## src/rtl/elpis_pkg.sv

```systemverilog
// Shared constants for the Elpis console-output capture path: word width and the
// logic-analyser bit positions used by the host-side firmware.
package elpis_pkg;

  localparam int ELPIS_WORD_W = 32;

  localparam int LA_POP_TOGGLE = 101;
  localparam int LA_CLEAR      = 102;
  localparam int LA_HEAD_VALID = 103;
  localparam int LA_OVERFLOW   = 104;
  localparam int LA_UNDERFLOW  = 105;
  localparam int LA_COUNT_LSB  = 106;

endpackage

```

## src/rtl/elpis_sync_bit.sv

```systemverilog
// Multi-stage flip-flop synchroniser for one asynchronous host control bit.
// Clears to 0 on reset so the chain never presents an unknown level.
module elpis_sync_bit #(
  parameter int STAGES = 2
) (
  input  logic clk,
  input  logic rst_n,
  input  logic async_in,
  output logic sync_out
);

  logic [STAGES-1:0] chain_q;

  // NOTE: sequential state uses non-blocking assignments so every stage samples the
  // previous stage's value from before the edge, giving a true shift register.
  always_ff @(posedge clk or negedge rst_n) begin
    if (!rst_n) begin
      chain_q <= '0;
    end else begin
      chain_q <= {chain_q[STAGES-2:0], async_in};
    end
  end

  assign sync_out = chain_q[STAGES-1];

endmodule

```

## src/rtl/elpis_output_fifo.sv

```systemverilog
// Captures each word Elpis presents (rising edge of its output enable) into a small FIFO
// that the slow host firmware drains by toggling an LA bit; host may flush via LA clear.
module elpis_output_fifo
  import elpis_pkg::*;
#(
  parameter int WIDTH       = ELPIS_WORD_W,
  parameter int DEPTH       = 8,
  parameter int SYNC_STAGES = 2
) (
  input  logic                     clk,
  input  logic                     rst_n,
  input  logic [WIDTH-1:0]         elpis_out_data,
  input  logic                     elpis_out_en,
  input  logic                     host_pop_toggle,
  input  logic                     host_clear,
  output logic [WIDTH-1:0]         head_data,
  output logic                     head_valid,
  output logic [$clog2(DEPTH):0]   fifo_count,
  output logic                     overflow,
  output logic                     underflow
);

  localparam int AW     = $clog2(DEPTH);
  localparam int WARM_W = $clog2(SYNC_STAGES + 2);
  localparam logic [WARM_W-1:0] WARM_DONE  = WARM_W'(SYNC_STAGES + 1);
  localparam logic [AW:0]       FULL_COUNT = (AW + 1)'(DEPTH);

  logic              pop_sync;
  logic              clear_sync;
  logic              en_prev;
  logic              pop_prev;
  logic [WARM_W-1:0] warm_cnt;
  logic [AW-1:0]     rd_ptr;
  logic [AW-1:0]     wr_ptr;
  logic [AW:0]       count;
  logic [WIDTH-1:0]  mem [DEPTH];

  logic push_ev, pop_ev, full, empty, do_push, do_pop;

  elpis_sync_bit #(.STAGES(SYNC_STAGES)) u_sync_pop (
    .clk      (clk),
    .rst_n    (rst_n),
    .async_in (host_pop_toggle),
    .sync_out (pop_sync)
  );

  elpis_sync_bit #(.STAGES(SYNC_STAGES)) u_sync_clear (
    .clk      (clk),
    .rst_n    (rst_n),
    .async_in (host_clear),
    .sync_out (clear_sync)
  );

  // The toggle detector stays disarmed until the synchroniser has filled after reset,
  // so a host toggle bit that is already high does not look like a pop request.
  always_ff @(posedge clk or negedge rst_n) begin
    if (!rst_n) begin
      en_prev  <= 1'b0;
      pop_prev <= 1'b0;
      warm_cnt <= '0;
    end else begin
      en_prev  <= elpis_out_en;
      pop_prev <= pop_sync;
      if (warm_cnt != WARM_DONE) warm_cnt <= warm_cnt + WARM_W'(1);
    end
  end

  always_comb begin
    push_ev = elpis_out_en && !en_prev;
    pop_ev  = (pop_sync ^ pop_prev) && (warm_cnt == WARM_DONE);
    full    = (count == FULL_COUNT);
    empty   = (count == '0);
    // A pop in the same cycle frees the slot a full FIFO needs for the incoming word.
    do_push = push_ev && (!full || pop_ev) && !clear_sync;
    do_pop  = pop_ev && !empty && !clear_sync;
  end

  always_ff @(posedge clk or negedge rst_n) begin
    if (!rst_n) begin
      rd_ptr    <= '0;
      wr_ptr    <= '0;
      count     <= '0;
      overflow  <= 1'b0;
      underflow <= 1'b0;
    end else if (clear_sync) begin
      rd_ptr    <= '0;
      wr_ptr    <= '0;
      count     <= '0;
      overflow  <= 1'b0;
      underflow <= 1'b0;
    end else begin
      if (do_push) wr_ptr <= wr_ptr + AW'(1);
      if (do_pop)  rd_ptr <= rd_ptr + AW'(1);
      case ({do_push, do_pop})
        2'b10:   count <= count + (AW + 1)'(1);
        2'b01:   count <= count - (AW + 1)'(1);
        default: count <= count;
      endcase
      if (push_ev && full && !pop_ev) overflow  <= 1'b1;
      if (pop_ev && empty)            underflow <= 1'b1;
    end
  end

  // NOTE: storage has no reset; valid words are defined by the pointers and count, and
  // leaving the array out of reset keeps it mappable onto plain RAM.
  always_ff @(posedge clk) begin
    if (do_push) mem[wr_ptr] <= elpis_out_data;
  end

  assign head_valid = !empty;
  assign fifo_count = count;
  assign head_data  = empty ? '0 : mem[rd_ptr];

endmodule
```

## config.mk

```make
export PLATFORM = ihp-sg13g2
export DESIGN_NAME = elpis_output_fifo
export DESIGN_NICKNAME = d
export VERILOG_FILES = /design/src/rtl/elpis_pkg.sv /design/src/rtl/elpis_sync_bit.sv /design/src/rtl/elpis_output_fifo.sv
export SDC_FILE = /design/constraint.sdc
export NUM_CORES = 1
export LEC_CHECK = 0
export BUFFER_PORTS_ARGS = -buffer_cell sg13g2_buf_2
export CORE_ASPECT_RATIO = 0.8
export CORE_MARGIN = 20
export CORE_UTILIZATION = 23
export DETAILED_ROUTE_END_ITERATION = 8
export HOLD_SLACK_MARGIN = 0.02
export SYNTH_ARGS = -nofsm -noshare
export SYNTH_HDL_FRONTEND = slang
export SYNTH_SLANG_ARGS = --single-unit
```

## constraint.sdc

```tcl
create_clock -name clk -period 1.3 [get_ports clk]
set_input_delay 0.13 -clock clk [delete_from_list [all_inputs] [get_ports clk]]
set_output_delay 0.13 -clock clk [all_outputs]
set_load 0.02 [all_outputs]
```

; Word-level counts from Yosys, hierarchy flattened
; Memory sizes are Yosys's and may differ from the RTL's.
; Cells that the tools add are included.
[totals]
ramBits = 256
ff_bits = 20
in_bits = 37
output_inout_bits = 39
memories = 1
[mem_list]
columns = name, words, word_bits, read_ports, rd_clocked_by_memory_dff, write_ports, line_no
row1 = mem, 8, 32, 1, 0, 1, elpis_output_fifo.sv:36  ; logic [WIDTH-1:0] mem [DEPTH];
[classes]
eq_ne = 5
n_reduce_logical = 21
n_mux = 13
add_sub_neg = 5
bitwise = 1
[ops]
columns = operator, n
row1 = 2-to-1 mux 32 bit, 1
row2 = 2-to-1 mux 3 bit, 4
row3 = logical AND 1 bit, 9
row4 = one-hot mux 4 bit (2 select lines), 1
row5 = nonzero test 2 bit, 4
row6 = adder 3 x 1 -> 3 bit (second input constant), 2
row7 = 2-to-1 mux 1 bit, 6
row8 = logical NOT 1 bit, 5
row9 = adder 4 x 1 -> 4 bit (second input constant), 1
row10 = equality test 2 bit (second input constant), 2
row11 = equality test 4 bit (second input constant), 1
row12 = logical NOT 4 bit, 1
row13 = 2-to-1 mux 4 bit, 1
row14 = subtractor 4 x 1 -> 4 bit (second input constant), 1
row15 = nonzero test 3 bit, 1
row16 = adder 2 x 1 -> 2 bit (second input constant), 1
row17 = equality test 2 x 1 -> 1 bit (second input constant), 1
row18 = != test 2 bit (second input constant), 1
row19 = logical OR 1 bit, 1
row20 = bitwise XOR 1 bit, 1

; Depth between registers and ports, before layout
; Gate-level depths: netlist of run 1.
[logic_depth]
depth_word = 8
ltp_mapped = 10

; By module
; Synthesis of run 1 repeated with hierarchy kept, for this count alone.
[unflattened]
cells_unflattened = 863
hier_area_um2 = 23358.5
[modules_own_cells]
columns = module, area_each_um2, seq_area_each_um2, cells_each, instances
row1 = elpis_output_fifo, 23162.6, 13325.0, 859, 1
row2 = elpis_sync_bit, 98.0, 98.0, 2, 2

; Worst setup path after synthesis of run 1
; Ideal clock, no wire load.
[synth_timing]
kind = register to register
start = register count[0] (netlist: fifo_count[0])
end = register count[2] (netlist: fifo_count[2])
synth_period_minus_slack_ps = 1325
stages_incl_launch_ff = 10
arrival_ps = 1200
t_required_ps = 1175
setup_time_ps = 125
path_slack_ps = -25
cell_sequence = dfrbpq_1 buf_4 nor3_2 and2_1 buf_8 inv_1 nand4_1 mux2_1 nor3_1 a21oi_1
[synth_between]
elab_cells_between_ends = 16
[synth_lines]
columns = item, line_no
row1 = start: declaration, elpis_output_fifo.sv:35  ; logic [AW:0] count;
row2 = start signal: assignment, elpis_output_fifo.sv:95  ; 2'b10: count <= count + (AW + 1)'(1);
row3 = start signal: assignment, elpis_output_fifo.sv:96  ; 2'b01: count <= count - (AW + 1)'(1);
row4 = start signal: assignment, elpis_output_fifo.sv:97  ; default: count <= count;
row5 = logical NOT 4 bit *, elpis_output_fifo.sv:72  ; empty = (count == '0);
row6 = logical NOT 1 bit *, -
row7 = net head_valid, elpis_output_fifo.sv:17  ; output logic head_valid,
row8 = logical AND 1 bit * (2 in series), elpis_output_fifo.sv:75  ; do_pop = pop_ev && !empty && !clear_sync;
row9 = equality test 2 x 1 -> 1 bit / equality test 2 bit (equally long branches), elpis_output_fifo.sv:94  ; case ({do_push, do_pop})
row10 = one-hot mux 4 bit (2 select lines), elpis_output_fifo.sv:94
row11 = 2-to-1 mux 4 bit, elpis_output_fifo.sv:85  ; end else if (clear_sync) begin
; The timed path passes the listed nets; every way through them passes the cells marked *.
; A chain may end at the register's enable or synchronous reset.

; Final worst setup path of run 1
[layout_timing]
start = register count[0] (netlist: fifo_count[0])
end = register count[1] (netlist: fifo_count[1])
[layout_between]
elab_chain_len = 8
elab_cells_between_ends = 16
[layout_rtl]
columns = item, line_no
row1 = equality test 4 bit, elpis_output_fifo.sv:71  ; full = (count == FULL_COUNT);
row2 = logical NOT 1 bit, elpis_output_fifo.sv:74  ; do_push = push_ev && (!full || pop_ev) && !clear_sync;
row3 = logical OR 1 bit, elpis_output_fifo.sv:74
row4 = logical AND 1 bit (2 in series), elpis_output_fifo.sv:74
row5 = equality test 2 x 1 -> 1 bit / equality test 2 bit (equally long branches), elpis_output_fifo.sv:94
row6 = one-hot mux 4 bit (2 select lines), elpis_output_fifo.sv:94
row7 = 2-to-1 mux 4 bit, elpis_output_fifo.sv:85
; Several ways; a longest one is shown, not always the timed one.

==> results of run 1 <==
==> worst paths after layout <==
path / startpoint / endpoint / slack, ns / depth (start not counted)
worst max-delay path: fifo_count[0] / fifo_count[1] / -0.08 / 11
worst min-delay path: elpis_out_data[18] / mem[7][18] / 0.11 / 2
worst max register to register: fifo_count[0] / fifo_count[1] / -0.08 / 11
worst min register to register: u_sync_clear.chain_q[0] / u_sync_clear.chain_q[1] / 0.20 / 0
max in group asynchronous: rst_n / rd_ptr[0] / 0.88 / 2
min in group asynchronous: rst_n / fifo_count[3] / 0.12 / 1
==> power by group through the flow <==
stage                     Combinational (W)  Sequential (W)  Clock [W]
final                               0.00683          0.0131    0.00814
after global routing                0.00727          0.0131    0.00851
after CTS                           0.00651          0.0131    0.00822
after detailed placement            0.00538          0.0131          0
after global placement              0.00533          0.0131          0
after floorplan                     0.00369          0.0130          0
==> cell families (layout without fill, tap and decap cells) <==
| family | count (synthesis) | after routing |
|---|---|---|
| AO/OA/AOI/OAI | 40 | 40 |
| XOR/XNOR | 11 | 11 |
| buffers and inverters | 101 | 291 |
| other | 1 | 256 |
| multiplexers | 321 | 321 |
| AND/OR/NAND/NOR | 119 | 119 |
| flip-flops | 276 | 276 |
==> worst register-to-register path, delay by kind of cell, from the launching register on <==
kind / cells / stage delay, ns
flops: 1 / 0.19
simple gates: 5 / 0.53
buf+inv: 4 / 0.29
xor+xnor: 2 / 0.26
==> per-stage QoR <==
step	TNS (ns)	utilization	setup WS [ns]
6_report	-0.487	0.310	-0.0849
5_1_grt	-13.08	0.310	-0.195
4_1_cts	-1.93	0.297	-0.0986
3_5_place_dp	-0.725	0.266	-0.0288
3_3_place_gp	-0.0223	0.266	-0.00601
2_1_floorplan	0	-	0.00704
==> routing by layer <==
metal / track usage / vias to the layer above / routed length [um]
Metal3: 0.0639 / 71 / 17500
Metal2: 0.109 / 3496 / 25300
Metal4: 0 / 0 / 447
Metal1: - / 4028 / -
Metal5: 0 / - / 0
==> placed cells by master (no fill, tap or decap), drive strengths merged, types with 3 or more instances in the layout <==
cell | netlist | final
xnor2 | 7 | 7
a21oi | 37 | 37
dlygate4sd3 | 0 | 3
nand2b | 34 | 34
inv | 6 | 7
mux4 | 64 | 64
buf | 95 | 281
mux2 | 257 | 257
nand3 | 5 | 5
dfrbpq | 276 | 276
nor2b | 4 | 4
nand4 | 4 | 4
xor2 | 4 | 4
tiehi | 1 | 256
nand2 | 41 | 41
nor2 | 17 | 17
and2 | 3 | 3
nor3 | 7 | 7
==> what timing repair did <==
action                                  CTS  global route
endpoints found under the hold margin     3             0
resized for setup                        78            70
pin swaps                                15            22
endpoints found under the setup margin  112           227
hold buffers                              3             0
setup buffers                             7            48
==> sequential cells by signal (all words and copies together), names as in the netlist <==
name / count
wr_ptr: 3
u_sync_clear.chain_q: 2
fifo_count: 4
underflow: 1
u_sync_pop.chain_q: 2
pop_prev: 1
warm_cnt: 2
overflow: 1
rd_ptr: 3
en_prev: 1
mem: 256
==> area by class of cell <==
class                   instances  area (um^2)  area share
clock buffers                  49         2220      0.0719
clock inverters                 1         10.9    0.000352
inverters                       6         38.1     0.00123
multi-input cells             491         8880       0.287
flip-flops and latches        276        13500       0.437
tie cells                     256         1860      0.0601
repair buffers                235         4390       0.142
==> metrics, run 1 <==
Max clock buf depth=3; CP Cell Sequence=nor3_2, buf_2, and2_2, buf_1, buf_2, inv_4, nand4_1, xnor2_1, nand2_1, xnor2_1, nor2_1; Tot Pwr=roughly 0.028 W; CP Launch Type=flop; top cells by area, synth=dfrbpq_1 (58%), mux2_1 (20%), mux4_1 (10%), buf_8 (1.9%), buf_1 (1.9%); die height=approximately 330 um; Gate Count Post-Synth=between 800 and 900; CTS tree=done; WP data arrival=1.52 ns; Final ANT Viol Nets=0; endpoints failing hold=0; first-pass GRT wire length=approximately 64000 um; Synth cell types=29; crit path max fanout=3; area of the die=around 0.13 mm^2; period utilization=1.07; fin nets=around 1.3k; largest family of logic cells by synthesized area=multiplexers; Wirelength per Cell=~33 um; DIE WIDTH=around 400 um; drt drc=0; starting density of the core=0.235; CTS H-tree depth=3; core area=approximately 0.1 mm^2; simple-gate portion of the synthesized area=0.0441; worst hold path class=in2reg; Mapped Area=about 0.023 mm^2; Remaining Overflow, GRT=0; worst-margin pin slew=between 0.2 and 0.3 ns; vias in the first global route=around 8.2k; share of layout cells above drive strength 1=0.218; Area Overhead vs Synth=31.6%; power per cell area=a little over 900 mW/mm^2; CP required=around 1.4 ns; Slew Limit Fails=0; P_int=approximately 0.022 W; clock share of power=0.290; endpoint type of the worst setup path=flop; crit path time final=1.38 ns; unrepaired setup endpoints after global routing=true; max-fanout violation count=0; Max-slew headroom=0.898; final WL=43200 um; failing checks=negative setup slack; XOR/XNOR share of the synthesized area=0.00680; Total GRT Usage=0.0421; # IOs=76; top cells by count, synth=dfrbpq_1 (276), mux2_1 (257), mux4_1 (64), buf_1 (60), a21oi_1 (37); Comb pwr share=0.244; cell with the largest stage delay on the worst path=nand4_1; P_sw=between 0.005 and 0.006 W; Crit path largest cell delay=0.21 ns; leading area contributor after synthesis=dfrbpq_1; WP buf/inv=4; Finished Cell Area=approximately 0.031 mm^2; PortBufs=75; Skew-Pair Late Insertion Delay=around 0.27 ns; Synth top area share=0.575; Peak VDD IR=10.6 mV; switching share of power=0.199; Reg power frac=0.466; WS Path Type=reg2reg; vias per inst=just under 6; Placed Cells=1206; tap cells=0; outcome=complete, but fails checks; hpwl dp=a little over 30000 um; CTS Root Cell=buf_16; Top delay family on crit path=simple AND/OR/NAND/NOR gates; pin count of the biggest net entering global routing=9; Top FF cell, synth=dfrbpq_1; GP Congestion=around 0.46; DRT iter0 DRCs=between 200 and 250; clk slew on worst S/H paths=~0.020 ns; Compound-Gate Fraction of Synth Area=0.0157; multiplexer share of the synthesized area=0.302; Yosys warning count=1; row cnt=74; cts bufs inserted=44; FMAX=0.722 GHz; setup ws final=-0.0849 ns; Pleak=~4600 nW; Final Skew=between 0.009 and 0.01 ns; Non-Filler Instances=~1.3k; placed cell areas=roughly 0.027 mm^2; 1st-pass router iterations=4; final setup violation count=22; synthesized flop and latch total=between 200 and 300; initial antenna violation count=0; fillers=between 6k and 7k; sequential fraction of the synthesis area=0.575; Ant. Diodes=0; Synth Area per Inst=about 27 um^2; Clock Sinks=roughly 280; most numerous cell in the Yosys netlist=dfrbpq_1; number of max-cap violations=0; Worst Hold Slack=0.113 ns; via count=between 7k and 8k
Power figures use the tool's default switching activity.
==> run 2, diff against run 1 <==
Settings changed: ABC_AREA from default to 1, CORE_ASPECT_RATIO 0.8 to 1.1, SETUP_SLACK_MARGIN from default to 0.2.
==> metrics, run 2 <==
outcome=complete, but fails checks; failing checks=negative setup slack; initial antenna violation count=0; Top FF cell, synth=dfrbpq_1; Metal2 WL=just under 30000 um; worst-margin pin slew=~0.26 ns; fillers=6255; Synth cell types=26; leading area contributor after synthesis=dfrbpq_1; Crit. Startpoint=warm_cnt[0]; Non-Filler Instances=1944; cts bufs inserted=44; Setup WS pre-CTS=-0.142 ns; period utilization=1.26; most numerous cell in the Yosys netlist=nand2_1; die height=approximately 380 um; top cells by count, synth=nand2_1 (295), dfrbpq_1 (276), o21ai_1 (265), nand3_1 (139), nand2b_1 (132); fin nets=about 2.0k; Finished Cell Area=0.0352 mm^2; sequential fraction of the synthesis area=0.572; top cells by area, synth=dfrbpq_1 (57%), o21ai_1 (10%), nand2_1 (9.1%), nand3_1 (5.3%), nand2b_1 (5.1%); Yosys warning count=1; power per cell area=slightly above 800 mW/mm^2; WS Path Type=reg2reg; hpwl dp=38300 um; grt Metal3 use=0.0899; CTS tree=done; DIE WIDTH=around 350 um; Reg power frac=0.450; Remaining Overflow, GRT=0; Gate Count Post-Synth=roughly 1.4k; Mapped Area=about 0.024 mm^2; Worst Hold Slack=0.0744 ns; via count=approximately 11k; Final Skew=between 0.006 and 0.007 ns; Synth Area per Inst=roughly 17 um^2; cell with the largest stage delay on the worst path=dfrbpq_1; FMAX=0.610 GHz; starting density of the core=0.233; share of layout cells above drive strength 1=0.267; CP most frequent cell=nand2_2; Synth top area share=0.572; endpoint type of the worst setup path=flop; Largest register FFs=256; Total GRT Usage=0.0528; final WL=approximately 56000 um; CP required=~1.4 ns; Skew-Pair Late Insertion Delay=approximately 0.27 ns; crit path time final=1.64 ns; endpoints failing hold=0; clk slew on worst S/H paths=0.02 ns; Reg with most FFs=mem; P_int=~0.022 W; WL Metal4=between 1000 and 1500 um; routed wl Metal3=about 25000 um; Ant. Diodes=0; 1st-pass router iterations=5; vias per inst=between 5 and 6; Wirelength per Cell=between 20 and 30 um; Max clock buf depth=3; drt drc=0; most common cell after layout, fill and taps aside=dfrbpq_1; CTS H-tree depth=3; CP Cell Sequence=nand2_2, inv_1, nand2_2, nand2_2, nand3_1, buf_4, buf_8, inv_8, nand4_1, buf_2, buf_8, buf_16, buf_16, o21ai_1; CTS Root Cell=buf_16; PortBufs=75; Final ANT Viol Nets=0; tap cells=0; number of max-cap violations=0; placed cell areas=between 0.02 and 0.03 mm^2; grt Metal2 use=0.124; GP Congestion=0.499; CP Launch Type=flop; core area=approximately 0.1 mm^2; Area Overhead vs Synth=48.7%; Tot Pwr=a little under 0.03 W; Crit path largest cell delay=roughly 0.19 ns; max-fanout violation count=0; area of the die=0.130 mm^2; Peak VDD IR=~18 mV; worst flop-to-flop path startpoint=warm_cnt[0]; final setup violation count=291; Placed Cells=roughly 1.8k; vias in the first global route=around 11k; Multi-input gate area=around 0.009 mm^2; Max-slew headroom=0.897; DRT iter0 DRCs=around 630; clock share of power=0.283; Pleak=4490 nW; Comb pwr share=0.267; unrepaired setup endpoints after global routing=true; pin count of the biggest net entering global routing=9; grt Metal4 use=0.000746; row cnt=between 80 and 90; synthesized flop and latch total=about 280; Slew Limit Fails=0; switching share of power=0.223; crit path max fanout=4; Clock Sinks=between 200 and 300; first-pass GRT wire length=a little over 80000 um; setup ws final=-0.339 ns; WP data arrival=between 1.5 and 2 ns; P_sw=roughly 0.0065 W; sequential cell area=0.0135 mm^2; worst hold path class=in2async; Top Usage Layer GRT=Metal2; # IOs=76; commonest cells after routing, fill and taps aside=dfrbpq_1 (269), o21ai_1 (265), tiehi (256)
[run 2: cell types whose count changed after synthesis, sizes merged, moves of 31 or more]
cell	previous run	this run
o21ai	2	265
nand2	41	303
mux2	257	0
nand3	5	139
nand2b	34	132
mux4	64	0
inv	6	52
a22oi	0	42
and3	1	32
[run 2: kinds of logic after synthesis]
group / Yosys count / synth area share
buffers and inverters: 157 / 0.0692
AO/OA/AOI/OAI: 335 / 0.132
flip-flops: 276 / 0.572
XOR/XNOR: 4 / 0.00246
other: 1 / 0.000307
AND/OR/NAND/NOR: 628 / 0.224
[run 2: what timing repair did]
action                                  in CTS  in global routing
hold buffers                                 3                  0
endpoints found under the hold margin        3                  0
resized for setup                          352                226
endpoints found under the setup margin     296                299
pin swaps                                   37                 57
setup buffers                               43                 27
[run 2: worst paths after layout]
kind,endpoint,slack [ns],cells past startpoint
min in group clk,mem[5][1],0.18,3
hold / removal,pop_prev,0.07,1
hold reg to reg,u_sync_clear.chain_q[1],0.19,0
setup / recovery,mem[7][12],-0.34,14
setup reg to reg,mem[7][12],-0.34,14
max in group asynchronous,wr_ptr[2],0.92,2
[run 2: worst max-delay path, delay by kind of cell, from the launching register on]
family          cells  cell delay (ns)
buf+inv             8             0.70
simple gates        5             0.48
flops               1             0.19
compound gates      1             0.11
[run 2: power by group through the flow]
stage,Sequential [W],Combinational [W],Clock (W)
finish,0.0130,0.00772,0.00817
global route,0.0130,0.00833,0.00854
CTS,0.0129,0.00669,0.00822
detailed placement,0.0130,0.00501,0
global placement,0.0130,0.00495,0
floorplan,0.0130,0.00287,0
[run 2: per-layer routing]
layer   vias to the layer above  share of wire
Metal5                        -       0.000054
Metal4                        4          0.026
Metal3                      262           0.45
Metal2                     5172           0.52
Metal1                     5758              -
[run 2: per-stage QoR]
stage | TNS (ns) | utilization
6_report | -58.10 | 0.346
2_1_floorplan | 0 | -
5_1_grt | -82.32 | 0.346
4_1_cts | -28.32 | 0.325
3_3_place_gp | -4.48 | 0.266
3_5_place_dp | -15.16 | 0.266
[run 2: area by class of cell]
cell class / instances / share of cell area
tie: 256 / 0.0529
clock buffer: 49 / 0.0632
timing repair buffer: 343 / 0.233
clock inverter: 1 / 0.000310
multi-input combinational: 967 / 0.256
inverter: 52 / 0.00939
sequential: 276 / 0.385
==> run 3, diff against run 2 <==
Settings changed: CELL_PAD_IN_SITES_DETAIL_PLACEMENT from default to 1, CELL_PAD_IN_SITES_GLOBAL_PLACEMENT from default to 1, PLACE_DENSITY_LB_ADDON from default to 0.1.
==> metrics, run 3 (synthesized netlist as in run 2, its figures left out) <==
worst flop-to-flop path startpoint=pop_prev; Reg with most FFs=mem; final setup violation count=258; drt drc=0; clk slew on worst S/H paths=0.03 ns; Skew-Pair Late Insertion Delay=about 0.28 ns; crit path max fanout=3; Crit. Startpoint=pop_prev; row cnt=88; setup ws final=-0.148 ns; endpoint type of the worst setup path=flop; Total GRT Usage=0.0600; Finished Cell Area=0.0360 mm^2; period utilization=1.11; initial antenna violation count=0; tap cells=0; endpoints failing hold=0; unrepaired setup endpoints after global routing=true; Final ANT Viol Nets=0; CP Launch Type=flop; Wirelength per Cell=30.5 um; Remaining Overflow, GRT=0; max-fanout violation count=0; PortBufs=75; Max-slew headroom=0.890; Worst Hold Slack=between 0.08 and 0.09 ns; DRT iter0 DRCs=between 200 and 300; first-pass GRT wire length=a little under 90000 um; crit path time final=approximately 1.4 ns; hpwl dp=43300 um; GP Congestion=slightly below 0.5; DIE WIDTH=~350 um; Max clock buf depth=3; power per cell area=between 700 and 800 mW/mm^2; CTS H-tree depth=3; worst hold path class=in2async; fin nets=approximately 2k; FMAX=around 0.7 GHz; # IOs=76; WL Metal4=around 240 um; die height=about 380 um; CTS Root Cell=buf_16; CP required=between 1 and 1.5 ns; vias in the first global route=11.9k; via count=~11k; failing checks=negative setup slack; final WL=roughly 60000 um; starting density of the core=0.233; outcome=complete, but fails checks; WP data arrival=between 1.5 and 2 ns; share of layout cells above drive strength 1=0.270; Slew Limit Fails=0; most common cell after layout, fill and taps aside=dfrbpq_1; core area=0.102 mm^2; CTS tree=done; Peak VDD IR=between 10 and 15 mV; commonest cells after routing, fill and taps aside=dfrbpq_1 (270), o21ai_1 (265), tiehi (256); 1st-pass router iterations=4; Final Skew=0.00637 ns; routed wl Metal3=~28000 um; pin count of the biggest net entering global routing=9; number of max-cap violations=0; area of the die=0.130 mm^2; Tot Pwr=0.0288 W; Pleak=between 4000 and 5000 nW; vias per inst=about 5.5; Clock Sinks=~280; cts bufs inserted=44; placed cell areas=0.0281 mm^2; Area Overhead vs Synth=52.2%; WS Path Type=reg2reg; worst-margin pin slew=approximately 0.28 ns; Metal2 WL=~32000 um; Ant. Diodes=0; Largest register FFs=between 200 and 300
[run 3: critical path, stage by stage (launching register included)]
cell and delay (ns):
dfrbpq_1 0.18, xor2_1 0.12, nand2_2 0.07, nand2_2 0.04, nand3_1 0.11, buf_8 0.12, nor2_2 0.08, inv_2 0.04
buf_1 0.07, buf_1 0.06, buf_1 0.07, buf_1 0.07, buf_1 0.07, buf_1 0.06, buf_1 0.06, buf_1 0.06
o21ai_1 0.03
[run 3: worst paths after layout]
check	to	slack (ns)	depth (start not counted)
setup / recovery	wr_ptr[0]	-0.15	16
hold / removal	fifo_count[2]	0.08	1
setup reg to reg	wr_ptr[0]	-0.15	16
hold reg to reg	u_sync_clear.chain_q[1]	0.19	0
max in group asynchronous	wr_ptr[1]	0.87	2
min in group clk	mem[5][5]	0.18	3
[run 3: cell type report]
type	instances	area (um^2)
fill	6891	65600
sequential	276	13500
timing repair buffer	365	9070
multi-input combinational	967	8950
clock buffer	49	2220
tie	256	1860
inverter	52	330
clock inverter	1	10.9
[run 3: routing by layer]
| metal | track usage | part of all wire | vias to the layer above |
|---|---|---|---|
| Metal1 | - | - | 5838 |
| Metal2 | 0.141 | 0.54 | 4960 |
| Metal3 | 0.102 | 0.46 | 22 |
| Metal4 | 0 | 0.0040 | 2 |
| Metal5 | 0 | 0.00010 | - |
[run 3: power breakdown]
group          internal [W]  switching (W)  total (W)
combinational       0.00413        0.00336    0.00749
sequential           0.0126       0.000299     0.0129
clock               0.00549        0.00285    0.00834
total                0.0223        0.00651     0.0288
[run 3: what timing repair did]
action / in CTS / in global routing
setup endpoints to repair: 297 / 299
gates cloned: 0 / 0
setup buffers: 55 / 12
gates resized for setup: 366 / 128
hold buffers: 3 / 0
hold endpoints to repair: 3 / 0
pin swaps: 50 / 36
[run 3: metrics by stage]
step	worst slack (ns)	cells	TNS [ns]	utilization
after global routing	-0.298	1966	-52.36	0.354
after floorplan	0.127	1656	0	-
final	-0.148	1966	-20.49	0.354
after CTS	-0.238	1954	-27.91	0.344
after global placement	-0.153	1846	-24.45	0.277
after detailed placement	-0.141	1846	-21.50	0.277
